`src/rtl/l2_evict_buffer.sv`:
```
// L2 eviction buffer: captures one dirty line and writes it to memory in beats.
// Define L2_EVICT_FWD_EN to enable forwarding of the held line to L2 misses.
module l2_evict_buffer #(
   parameter int s_offset = 5,
   parameter int s_burst  = 64,
   localparam int s_line  = 8 * (2 ** s_offset)
) (
   input  logic                clk,
   input  logic                rst,
   input  logic                evict_req,
   input  logic [31:0]         evict_addr,
   input  logic [s_line-1:0]   evict_line,
   output logic                evict_ack,
   output logic                busy,
   output logic                done,
   output logic                pmem_write,
   output logic [31:0]         pmem_address,
   output logic [s_burst-1:0]  pmem_wdata,
   input  logic                pmem_resp,
   input  logic [31:0]         chk_addr,
   output logic                fwd_hit,
   output logic [s_line-1:0]   fwd_line
);

   localparam int BEATS = s_line / s_burst;
   localparam int BW    = (BEATS > 1) ? $clog2(BEATS) : 1;
   localparam logic [BW-1:0] LAST = BW'(BEATS - 1);

   typedef enum logic [1:0] {
      IDLE,
      SEND,
      DONE
   } state_t;

   state_t              r_state;
   state_t              w_next;
   logic [BW-1:0]       r_beat;
   logic [s_line-1:0]   r_line;
   logic [31:0]         r_addr;
   logic                w_cap;
   logic                w_adv;
   logic                w_last;

   always_ff @(posedge clk or posedge rst) begin
      if (rst) r_state <= IDLE;
      else     r_state <= w_next;
   end

   always_comb begin
      w_next = r_state;
      w_cap  = 1'b0;
      w_adv  = 1'b0;
      w_last = (r_beat == LAST);
      unique case (r_state)
         IDLE: begin
            if (evict_req) begin
               w_cap  = 1'b1;
               w_next = SEND;
            end
         end
         SEND: begin
            if (pmem_resp) begin
               w_adv = 1'b1;
               if (w_last) w_next = DONE;
            end
         end
         DONE:    w_next = IDLE;
         default: w_next = IDLE;
      endcase
   end

   always_ff @(posedge clk or posedge rst) begin
      if (rst) begin
         r_beat <= '0;
         r_line <= '0;
         r_addr <= '0;
      end else if (w_cap) begin
         r_beat <= '0;
         r_line <= evict_line;
         r_addr <= {evict_addr[31:s_offset], {s_offset{1'b0}}};
      end else if (w_adv) begin
         r_beat <= w_last ? '0 : r_beat + 1'b1;
      end
   end

   // rst gates the ack so it reads 0 while reset is held
   assign evict_ack    = (r_state == IDLE) && evict_req && !rst;
   assign busy         = (r_state != IDLE);
   assign done         = (r_state == DONE);
   assign pmem_write   = (r_state == SEND);
   assign pmem_address = pmem_write ? r_addr : '0;
   assign pmem_wdata   = pmem_write ? r_line[s_burst*r_beat +: s_burst]
                                    : '0;

`ifdef L2_EVICT_FWD_EN
   logic w_match;
   logic w_unused;
   assign w_match  = (chk_addr[31:s_offset] == r_addr[31:s_offset]);
   assign fwd_hit  = busy && w_match;
   assign fwd_line = r_line;
   assign w_unused = ^{chk_addr[s_offset-1:0], r_addr[s_offset-1:0],
                       evict_addr[s_offset-1:0]};
`else
   logic w_unused;
   assign fwd_hit  = 1'b0;
   assign fwd_line = '0;
   assign w_unused = ^{chk_addr, r_addr[s_offset-1:0],
                       evict_addr[s_offset-1:0]};
`endif

endmodule

```
`config.mk`:
```
export PLATFORM = ihp-sg13g2
export DESIGN_NAME = l2_evict_buffer
export DESIGN_NICKNAME = d
export VERILOG_FILES = /design/src/rtl/l2_evict_buffer.sv
export SDC_FILE = /design/constraint.sdc
export NUM_CORES = 1
export LEC_CHECK = 0
export ABC_AREA = 1
export BUFFER_PORTS_ARGS = -buffer_cell sg13g2_buf_2
export CORE_MARGIN = 24
export CORE_UTILIZATION = 55
export CTS_CLUSTER_SIZE = 5
export DETAILED_ROUTE_END_ITERATION = 16
export HOLD_SLACK_MARGIN = 0.03
export PLACE_DENSITY = 0.88
export SLEW_MARGIN = 20
export SYNTH_ARGS = -nofsm -noshare
export SYNTH_HDL_FRONTEND = slang
export SYNTH_SLANG_ARGS = --single-unit
```
`constraint.sdc`:
```
create_clock -name clk -period 11.6 [get_ports clk]
set_input_delay 0 -clock clk [delete_from_list [all_inputs] [get_ports clk]]
set_output_delay 0 -clock clk [all_outputs]
set_load 0.005 [all_outputs]
```
==> results.ini, run 1 <==
[drt]
ant_nets=0
wl_per_cell_um=35.77
dr.pass1.iters=5
wl_um=105200
initialDrtViolationCount=1924
drc=0
via_per_inst=6.286
num_vias=18493

[place]
dp_hpwl_um=59890
pre_cts_ws_ps=9504
dp.cells=2567
io_buffers=381
gp_congestion=0.6191
placed_cell_area_um2=31770

[power]
p_per_area_nw_per_um2=126.7
seqPwrFrac_pct=42.4
p_leak_nw=1215
swShare_pct=30.49
intPower_mw=3.542
power_switching_mw=1.554
finalPower_mw=5.098
combPwrFrac_pct=29.5
irDropWorstVdd_mv=2.205
clockPowerShare_pct=28.1

[clock_tree]
cts.sinks=287
cts_buffer_depth=3
cts_resized=0
cts_htree_levels=4
cts_buffers=75
cts_hold_buf=293
root_buffer=buf_8
post-cts-setup-buffers=0
cts_tree=done
clkSlewWorstSetupHoldPaths_ps=30
clk_latency_ps=400

[timing]
fmax_mhz=379.6
worst_hold_slack_ps=118.9
drv_fanout=1
maxSlewViolCount=0
max_slew_margin_pct=87.02
finalSetupViolCount=0
setup-tns-final_ps=0
min_period_ps=2634
setup_slack_ps=8966
hold_violations=0
finalCritPeriodShare_pct=22.71
skew_ps=12.26
rsz0062_at_grt=no
worst-slew-pin-transition_ps=325.4

[setup_path]
cpMaxStageDelayCell=dfrbpq_1
worstPathMaxFanout=8
arrival_ps=2630
r2r_slack_ps=9180
path_cells=buf_1 > buf_1 > buf_1 > buf_1 > buf_1 > buf_1 > buf_1 > nand3_1 > nand2_1 > nor2_1 > nor2b_1 > buf_2
critPathCaptureType=output pin
crit_type=reg -> out
critPathLaunchType=flip-flop
crit_buf_inv=8
cp_top_family=buffers and inverters
critPathMostFrequentCell=buf_1
max_stage_delay_ps=280
cp.required_ps=11600

[synthesis]
synth-seq-area-share_pct=48.17
yosysTopAreaCell=dfrbpq_1
netlist_area_um2=29190
ys_types=18
ys_ff_latch=287
synth_area_leaders=dfrbpq_1 (48%), nand2_1 (8.1%), o21ai_1 (8.0%)
synth.avg_cell_area_um2=13.98
synthCells=2087
synth-warning-count=1
synth.top_cell.area_share_pct=48.17

[finish]
fin_cells=2942
layout_commonest_cell=buf_2
design_area_um2=40230
drive_above_1_share_pct=15.87
layout_common_cells=buf_2 (381), nand2_1 (325), dlygate4sd3_1 (293)
area_delta_synth_final_pct=37.85
final_core_util_pct=77.16
nNetsFinal=3261
antenna_cells=0

[die]
rows=60
die_area_um2=77480
die_x_um=278.4
initial_core_util_pct=55.97
core_um2=52150
fp.dieH_um=278.4
ios=681
tap_cells=0

[global_route]
grt_max_degree=17
grt_pass1_wl_um=147900
overflow=0
grt_pass1_vias=17560
grt_usage_pct=17.04
antenna_found_initial=0

[run_status]
outcome=complete, but fails checks
violations=fanout limit

[min_path]
hold_path_class=in -> reg

[flow_run]
maxCapViolCount=0

-- worst paths after layout --
kind                       cells after the start                 endpoint               startpoint
min in group asynchronous                      3   r_addr[16]$_DFFE_PP0P_                      rst
min reg2reg                                    2  r_line[163]$_DFFE_PP0P_  r_line[163]$_DFFE_PP0P_
max reg2reg                                   12   r_line[23]$_DFFE_PP0P_   r_state[0]$_DFFE_PP0P_
max                                           12           pmem_wdata[23]    r_beat[1]$_DFFE_PP0P_
max in group asynchronous                      9  r_line[162]$_DFFE_PP0P_                      rst
min                                            4  r_line[191]$_DFFE_PP0P_                evict_req
-- power by group through the flow --
stage                     logic, mW  registers (mW)  clock network (mW)
after floorplan               0.941            2.10                   0
after global placement         1.18            2.11                   0
after detailed placement       1.22            2.12                   0
after CTS                      1.34            2.12                1.40
after global routing           1.62            2.18                1.47
final                          1.50            2.16                1.43
-- Yosys cell counts --
master / number
dfrbpq_1: 287
a21oi_1: 27
buf_1: 267
inv_4: 1
nor2_2: 2
buf_8: 13
nor2b_1: 65
buf_4: 17
tielo: 1
nor2_1: 249
nand2_2: 1
nand2_1: 325
nand3_1: 128
o21ai_1: 258
nor3_1: 66
buf_16: 30
inv_1: 290
buf_2: 60
-- cell families after synthesis --
logic type,Yosys count,synth area share [%]
compound gates,285,8.859
simple gates,836,22.44
other cells,1,0.02487
flops,287,48.17
buf+inv,678,20.51
-- cell type report --
type	instances	area, µm²
clock buffers	82	3676
fillers	1677	11910
inverters	291	1589
multi-input cells	1121	9134
flip-flops and latches	287	14060
tie cells	262	1901
repair buffers	899	9874
-- flip-flops by register name, summed over array words and instances, names as in the netlist --
name	cells
r_addr	27
r_beat	2
r_line	256
r_state	2
-- worst min-delay path, delay by kind of cell --
kind	cells	cell delay [ps]
AOI/OAI and AO/OA	1	90
and+or+nand+nor	1	90
buffers and inverters	2	270
-- metal layers --
| metal | GRT usage, % | vias to the layer above | routed length [µm] |
|---|---|---|---|
| Metal5 | 0 | - | 153 |
| Metal4 | 5.065 | 34 | 16120 |
| Metal3 | 21.33 | 1813 | 37350 |
| Metal2 | 44.87 | 8797 | 51630 |
| Metal1 | - | 7849 | - |
Power figures use the tool's default switching activity.
==> run 2, diff against run 1 <==
--- a/config.mk
+++ b/config.mk
@@ -5,14 +5,14 @@
 export SDC_FILE = /design/constraint.sdc
 export NUM_CORES = 1
 export LEC_CHECK = 0
-export ABC_AREA = 1
+export ABC_AREA = 0
 export BUFFER_PORTS_ARGS = -buffer_cell sg13g2_buf_2
 export CORE_MARGIN = 24
-export CORE_UTILIZATION = 55
+export CORE_UTILIZATION = 50
 export CTS_CLUSTER_SIZE = 5
 export DETAILED_ROUTE_END_ITERATION = 16
 export HOLD_SLACK_MARGIN = 0.03
-export PLACE_DENSITY = 0.88
+export PLACE_DENSITY = 0.83
 export SLEW_MARGIN = 20
 export SYNTH_ARGS = -nofsm -noshare
 export SYNTH_HDL_FRONTEND = slang
==> constraint.sdc (replaced) <==
create_clock -name clk -period 2.5 [get_ports clk]
set_input_delay 0 -clock clk [delete_from_list [all_inputs] [get_ports clk]]
set_output_delay 0 -clock clk [all_outputs]
set_load 0.005 [all_outputs]
==> results.ini, run 2 <==
[run_status]
outcome=complete, but fails checks
violations=fanout limit

[clock_tree]
cts_tree=done
root_buffer=buf_8
clkSlewWorstSetupHoldPaths_ps=20  ; about the same
post-cts-setup-buffers=0  ; unchanged
cts.sinks=287  ; unchanged
cts_htree_levels=4  ; unchanged
cts_buffer_depth=3  ; unchanged
clk_latency_ps=390  ; about the same
cts_buffers=75  ; unchanged

[finish]
fillCellCount=1684  ; +0.42%
area_delta_synth_final_pct=42.66
layout_commonest_cell=buf_2
nNetsFinal=2207  ; -32%
fin_cells=1888  ; -36%
regMostFlops=r_line
reg_top3=r_line (256), r_addr (27)
antenna_cells=0  ; unchanged
drive_above_1_share_pct=25.48  ; +9.6 points
design_area_um2=37380  ; -7.1%
final_core_util_pct=73.37  ; -3.8 points
largest_reg_flops=256  ; unchanged
layout_common_cells=buf_2 (391), dlygate4sd3_1 (287), dfrbpq_1 (287)

[power]
clockPowerShare_pct=27.8  ; -0.3 points
seqPwrFrac_pct=43.9  ; +1.5 points
power_switching_mw=5.583  ; +260%
swShare_pct=23.58  ; -6.9 points
p_per_area_nw_per_um2=633.3  ; +400%
combPwrFrac_pct=28.3  ; -1.2 points
intPower_mw=18.09  ; +410%
irDropWorstVdd_mv=8.500  ; +290%
p_leak_nw=1311  ; +7.9%

[min_path]
min_path_cells=3  ; -1
hold_path_class=in -> reg
whs_endpoint=r_addr[27]$_DFFE_PP0P_
hp-start=evict_addr[27]

[setup_path]
r2r_cells=6  ; -6
worstPathMaxFanout=8  ; unchanged
cp.required_ps=2500  ; -9100 ps
critPathCaptureType=output pin
crit_type=reg -> out
path_cells=buf_4 > buf_1 > mux4_1 > and2_1 > buf_2
crit_buf_inv=3  ; -5
cp_top_family=buffers and inverters
timing.rr.end=r_line[7]$_DFFE_PP0P_
cpMaxStageDelayCell=dfrbpq_1
critPathLaunchType=flip-flop
r2r_slack_ps=870  ; -8310 ps
max_stage_delay_ps=380  ; +100 ps
rr_startpoint=r_state[0]$_DFFE_PP0P_
arrival_ps=1870  ; -760 ps

[synthesis]
netlist_area_um2=26210  ; -10%
synth-seq-area-share_pct=53.65  ; +5.5 points
synthCells=1064  ; -49%
synth_most_common_cell=dfrbpq_1
synth_commonest_cells=dfrbpq_1 (287), mux2_1 (283), buf_1 (267), and2_1 (91), mux4_1 (64)
synth.avg_cell_area_um2=24.63  ; +76%
ys_types=26  ; +8
yosysTopAreaCell=dfrbpq_1
synth-warning-count=1  ; unchanged
synth_area_leaders=dfrbpq_1 (54%), mux2_1 (20%), mux4_1 (9.3%)
postSynth.topFlopCell=dfrbpq_1
synth.top_cell.area_share_pct=53.65  ; +5.5 points
ys_ff_latch=287  ; unchanged

[drt]
dr.pass1.iters=4  ; -1
wl_per_cell_um=44.34  ; +24%
via_per_inst=5.993  ; -4.7%
ant_nets=0  ; unchanged
initialDrtViolationCount=969  ; -50%
num_vias=11315  ; -39%
wl_um=83720  ; -20%
drc=0  ; unchanged

[place]
gp_congestion=0.6893  ; +11%
dp_hpwl_um=52110  ; -13%
dp.cells=1519  ; -41%
io_buffers=381  ; unchanged
placed_cell_area_um2=29020  ; -8.7%

[die]
tap_cells=0  ; unchanged
rows=59  ; -1.7%
ios=681  ; unchanged
die_x_um=276.9  ; -0.51%
core_um2=50960  ; -2.3%
initial_core_util_pct=51.43  ; -4.5 points
fp.dieH_um=276.9  ; -0.51%
die_area_um2=76690  ; -1.0%

[global_route]
antenna_found_initial=0  ; unchanged
overflow=0  ; unchanged
grt_pass1_vias=11743  ; -33%
grt_usage_pct=13.74  ; -3.3 points
grt_pass1_wl_um=115000  ; -22%
grt_max_degree=17  ; unchanged

[timing]
rsz0062_at_grt=no
drv_fanout=1  ; unchanged
hold_violations=0  ; unchanged
finalCritPeriodShare_pct=74.72
max_slew_margin_pct=81.77  ; -5.3 points
maxSlewViolCount=0  ; unchanged
worst_hold_slack_ps=166.7  ; +47.81 ps
setup-tns-final_ps=0  ; unchanged
worst-slew-pin-transition_ps=457.0  ; +131.7 ps
finalSetupViolCount=0  ; unchanged
fmax_mhz=535.3
min_period_ps=1868
skew_ps=6.959  ; -5.305 ps

[flow_run]
maxCapViolCount=0  ; unchanged

==> run 2: changes by cell type after synthesis, sizes merged, moves of 65 or more <==
| cell | previous run | this run |
|---|---|---|
| nand2 | 326 | 1 |
| inv | 291 | 3 |
| mux2 | 0 | 283 |
| o21ai | 258 | 1 |
| nor2 | 251 | 3 |
| nand3 | 128 | 1 |
| and2 | 0 | 91 |
| buf | 387 | 320 |
| nor3 | 66 | 1 |
==> run 2: stage by stage <==
| step | power, mW | worst slack [ps] |
|---|---|---|
| finish | 23.68 | 632.0 |
| global route | 24.39 | 509.2 |
| CTS | 23.03 | 581.8 |
| detailed placement | 16.14 | 922.8 |
| global placement | 15.99 | 980.2 |
| floorplan | 14.59 | 1038 |
==> run 2: how the worst max path moves through the flow <==
stage	slack [ps]	cells past startpoint	end	from
2_1_floorplan	1040	1	r_addr[10]$_DFFE_PP0P_	rst
3_3_place_gp	980	6	r_line[76]$_DFFE_PP0P_	r_state[0]$_DFFE_PP0P_
3_5_place_dp	920	6	r_line[204]$_DFFE_PP0P_	r_state[0]$_DFFE_PP0P_
4_1_cts	580	6	pmem_wdata[53]	r_beat[0]$_DFFE_PP0P_
5_1_grt	510	5	pmem_wdata[47]	r_beat[0]$_DFFE_PP0P_
6_report	630	5	pmem_wdata[5]	r_beat[0]$_DFFE_PP0P_
==> run 2: per-layer routing <==
metal / wire length, µm / vias up / share of wire, % / track usage [%]
Metal2: 44900 / 5671 / 54 / 35.86
Metal3: 34500 / 500 / 41 / 19.99
Metal5: 8 / - / 0.0096 / 0
Metal1: - / 5140 / - / -
Metal4: 4314 / 4 / 5.2 / 0.8832
==> run 2: cells by family after synthesis <==
kind of cell           count (synthesis)  synth area share [%]
flip-flops                           287                 53.65
AND/OR/NAND/NOR                      102                 3.552
XOR/XNOR                               1               0.05539
other                                  1               0.02770
AO/OA/AOI/OAI                          3                0.1177
buffers and inverters                323                 13.70
multiplexers                         347                 28.90
==> run 2: timing repair <==
| item | in CTS | in global routing |
|---|---|---|
| resized for setup | 0 | 0 |
| endpoints found under the hold margin | 290 | 0 |
| hold buffers | 287 | 0 |
==> run 2: final cells by class <==
class                           count  area (µm²)  area share, %
Sequential cell                   287       14060          37.61
Timing Repair Buffer              801        9174          24.54
Multi-Input combinational cell    453        8549          22.87
Clock buffer                       82        3676          9.833
Tie cell                          262        1901          5.086
Inverter                            3       23.59        0.06309
==> run 2: worst min-delay path, cell delays in order <==
cell	delay [ps]
dlygate4sd3_1	350
buf_2	70
mux2_1	80
==> run 2: power groups by stage <==
stage | registers [mW] | clock network [mW] | logic [mW]
CTS | 10.2 | 6.48 | 6.31
finish | 10.4 | 6.58 | 6.69
floorplan | 9.90 | 0 | 4.69
global placement | 10.2 | 0 | 5.82
detailed placement | 10.2 | 0 | 5.90
global route | 10.5 | 6.78 | 7.07
==> run 3, diff against run 2 <==
--- a/config.mk
+++ b/config.mk
@@ -5,14 +5,14 @@
 export SDC_FILE = /design/constraint.sdc
 export NUM_CORES = 1
 export LEC_CHECK = 0
-export ABC_AREA = 0
+export ABC_AREA = 1
 export BUFFER_PORTS_ARGS = -buffer_cell sg13g2_buf_2
 export CORE_MARGIN = 24
-export CORE_UTILIZATION = 50
+export CORE_UTILIZATION = 51
 export CTS_CLUSTER_SIZE = 5
 export DETAILED_ROUTE_END_ITERATION = 16
 export HOLD_SLACK_MARGIN = 0.03
-export PLACE_DENSITY = 0.83
+export PLACE_DENSITY = 0.82
 export SLEW_MARGIN = 20
 export SYNTH_ARGS = -nofsm -noshare
 export SYNTH_HDL_FRONTEND = slang
==> constraint.sdc (replaced) <==
create_clock -name clk -period 1.8 [get_ports clk]
set_input_delay 0 -clock clk [delete_from_list [all_inputs] [get_ports clk]]
set_output_delay 0 -clock clk [all_outputs]
set_load 0.005 [all_outputs]
==> results.ini, run 3 (same netlist as run 1, synthesis figures left out) <==
[global_route]
grt_usage_pct=14.74  ; +1.0 points
grt_pass1_vias=16884  ; +44%
grt_max_degree=17  ; unchanged
antenna_found_initial=1  ; +1
overflow=0  ; unchanged
grt_pass1_wl_um=137400  ; +20%

[timing]
fmax_mhz=595.0
finalCritPeriodShare_pct=93.36
hold_violations=0  ; unchanged
finalSetupViolCount=0  ; unchanged
skew_ps=16.35  ; +9.388 ps
drv_fanout=1  ; unchanged
max_slew_margin_pct=88.53  ; +6.8 points
maxSlewViolCount=0  ; unchanged
setup-tns-final_ps=0  ; unchanged
worst_hold_slack_ps=73.12  ; -93.56 ps
min_period_ps=1681
worst-slew-pin-transition_ps=287.6  ; -169.5 ps
rsz0062_at_grt=no

[finish]
fillCellCount=2097  ; +25%
area_delta_synth_final_pct=39.03
largest_reg_flops=256  ; unchanged
reg_top3=r_line (256), r_addr (27)
layout_common_cells=buf_2 (396), nand2_1 (325), dlygate4sd3_1 (291)
fin_cells=2967  ; +57%
nNetsFinal=3285  ; +49%
design_area_um2=40580  ; +8.5%
regMostFlops=r_line
layout_commonest_cell=buf_2
drive_above_1_share_pct=16.76  ; -8.7 points

[place]
io_buffers=381  ; unchanged
gp_congestion=0.6073  ; -12%
placed_cell_area_um2=32140  ; +11%
dp.cells=2593  ; +71%
dp_hpwl_um=61030  ; +17%

[power]
seqPwrFrac_pct=42.5  ; -1.4 points
p_leak_nw=1416  ; +8.0%
power_switching_mw=9.573  ; +71%
irDropWorstVdd_mv=18.00  ; +110%
p_per_area_nw_per_um2=802.8  ; +27%
combPwrFrac_pct=29.3  ; +1.0 points
clockPowerShare_pct=28.2  ; +0.4 points
finalPower_mw=32.58  ; +38%
intPower_mw=23.00  ; +27%
swShare_pct=29.39  ; +5.8 points

[flow_run]
maxCapViolCount=0  ; unchanged

[setup_path]
r2r_cells=8  ; +2
crit_type=reg -> reg
arrival_ps=1940  ; +70 ps
worstPathMaxFanout=7  ; -1
cp-startpoint=r_state[0]$_DFFE_PP0P_
critPathCaptureType=flip-flop
rr_startpoint=r_state[0]$_DFFE_PP0P_
cp.required_ps=2060  ; -440 ps
critPathLaunchType=flip-flop

[clock_tree]
cts_buffer_depth=3  ; unchanged
cts.sinks=287  ; unchanged
clkSlewWorstSetupHoldPaths_ps=20  ; about the same
cts_tree=done
clk_latency_ps=390  ; about the same
root_buffer=buf_8
cts_htree_levels=4  ; unchanged
cts_buffers=75  ; unchanged

[drt]
via_per_inst=5.933  ; -1.0%
dr.pass1.iters=5  ; +1
drc=0  ; unchanged
wl_um=97420  ; +16%
initialDrtViolationCount=1851  ; +91%
wl_per_cell_um=32.84  ; -26%
num_vias=17603  ; +56%
ant_nets=0  ; unchanged

[die]
core_um2=56020  ; +9.9%
initial_core_util_pct=52.10  ; +0.67 points
die_area_um2=82500  ; +7.6%
ios=681  ; unchanged
fp.dieH_um=287.2  ; +3.7%
die_x_um=287.2  ; +3.7%
rows=62  ; +5.1%
tap_cells=0  ; unchanged

[run_status]
outcome=complete, but fails checks
violations=fanout limit

[min_path]
hp-start=evict_req
hold_path_class=in -> reg
min_path_cells=5  ; +2

## run 3: final cells by class
class	instances	area, µm²	area share [%]
clock buffer	82	3676	9.059
tie	262	1901	4.686
antenna	1	5.443	0.01341
sequential	287	14060	34.66
multi-input combinational	1121	9137	22.52
timing repair buffer	923	10200	25.14
inverter	291	1595	3.930
## run 3: power groups by stage
stage / sequential (mW) / combinational [mW] / clock [mW]
detailed placement: 13.7 / 8.14 / 0
floorplan: 13.4 / 6.07 / 0
global placement: 13.6 / 7.86 / 0
finish: 13.8 / 9.54 / 9.18
global route: 14.0 / 10.4 / 9.46
CTS: 13.7 / 8.76 / 9.04
## run 3: timing repair
action / 4_1_cts / 5_1_grt
hold buffers: 291 / 0
endpoints found under the hold margin: 290 / 0
setup endpoints to repair: 0 / 29
setup buffers: 0 / 0
resized for setup: 0 / 3
## run 3: worst paths after layout
| check | slack (ps) | to |
|---|---|---|
| worst max-delay path | 120 | r_line[115]$_DFFE_PP0P_ |
| worst min-delay path | 70 | r_line[121]$_DFFE_PP0P_ |
| worst min register to register | 290 | r_line[185]$_DFFE_PP0P_ |
| max in group asynchronous | 760 | r_line[104]$_DFFE_PP0P_ |
| worst max register to register | 120 | r_line[115]$_DFFE_PP0P_ |
| min in group asynchronous | 440 | r_line[47]$_DFFE_PP0P_ |
## run 3: stage by stage
step | util (%) | setup WS [ps]
5_1_grt | 72.43 | 4.032
2_1_floorplan | - | 337.9
6_report | 72.43 | 119.4
3_5_place_dp | 57.37 | 462.2
4_1_cts | 72.41 | 21.07
3_3_place_gp | 57.37 | 517.3
## run 3: worst max-delay path, stage by stage, from the launching register on
cell           delay, ps
dfrbpq_1             220
nor2_2                80
nand2_2              110
buf_1                180
buf_1                180
buf_1                190
nand2_1              100
o21ai_1               60
dlygate4sd3_1        430
## run 3: layer usage
layer	vias up	wire length [µm]	track usage, %
Metal2	8403	50650	39.30
Metal3	1264	36030	19.45
Metal1	7922	-	-
Metal4	14	10690	2.580
Metal5	-	62	0.02096
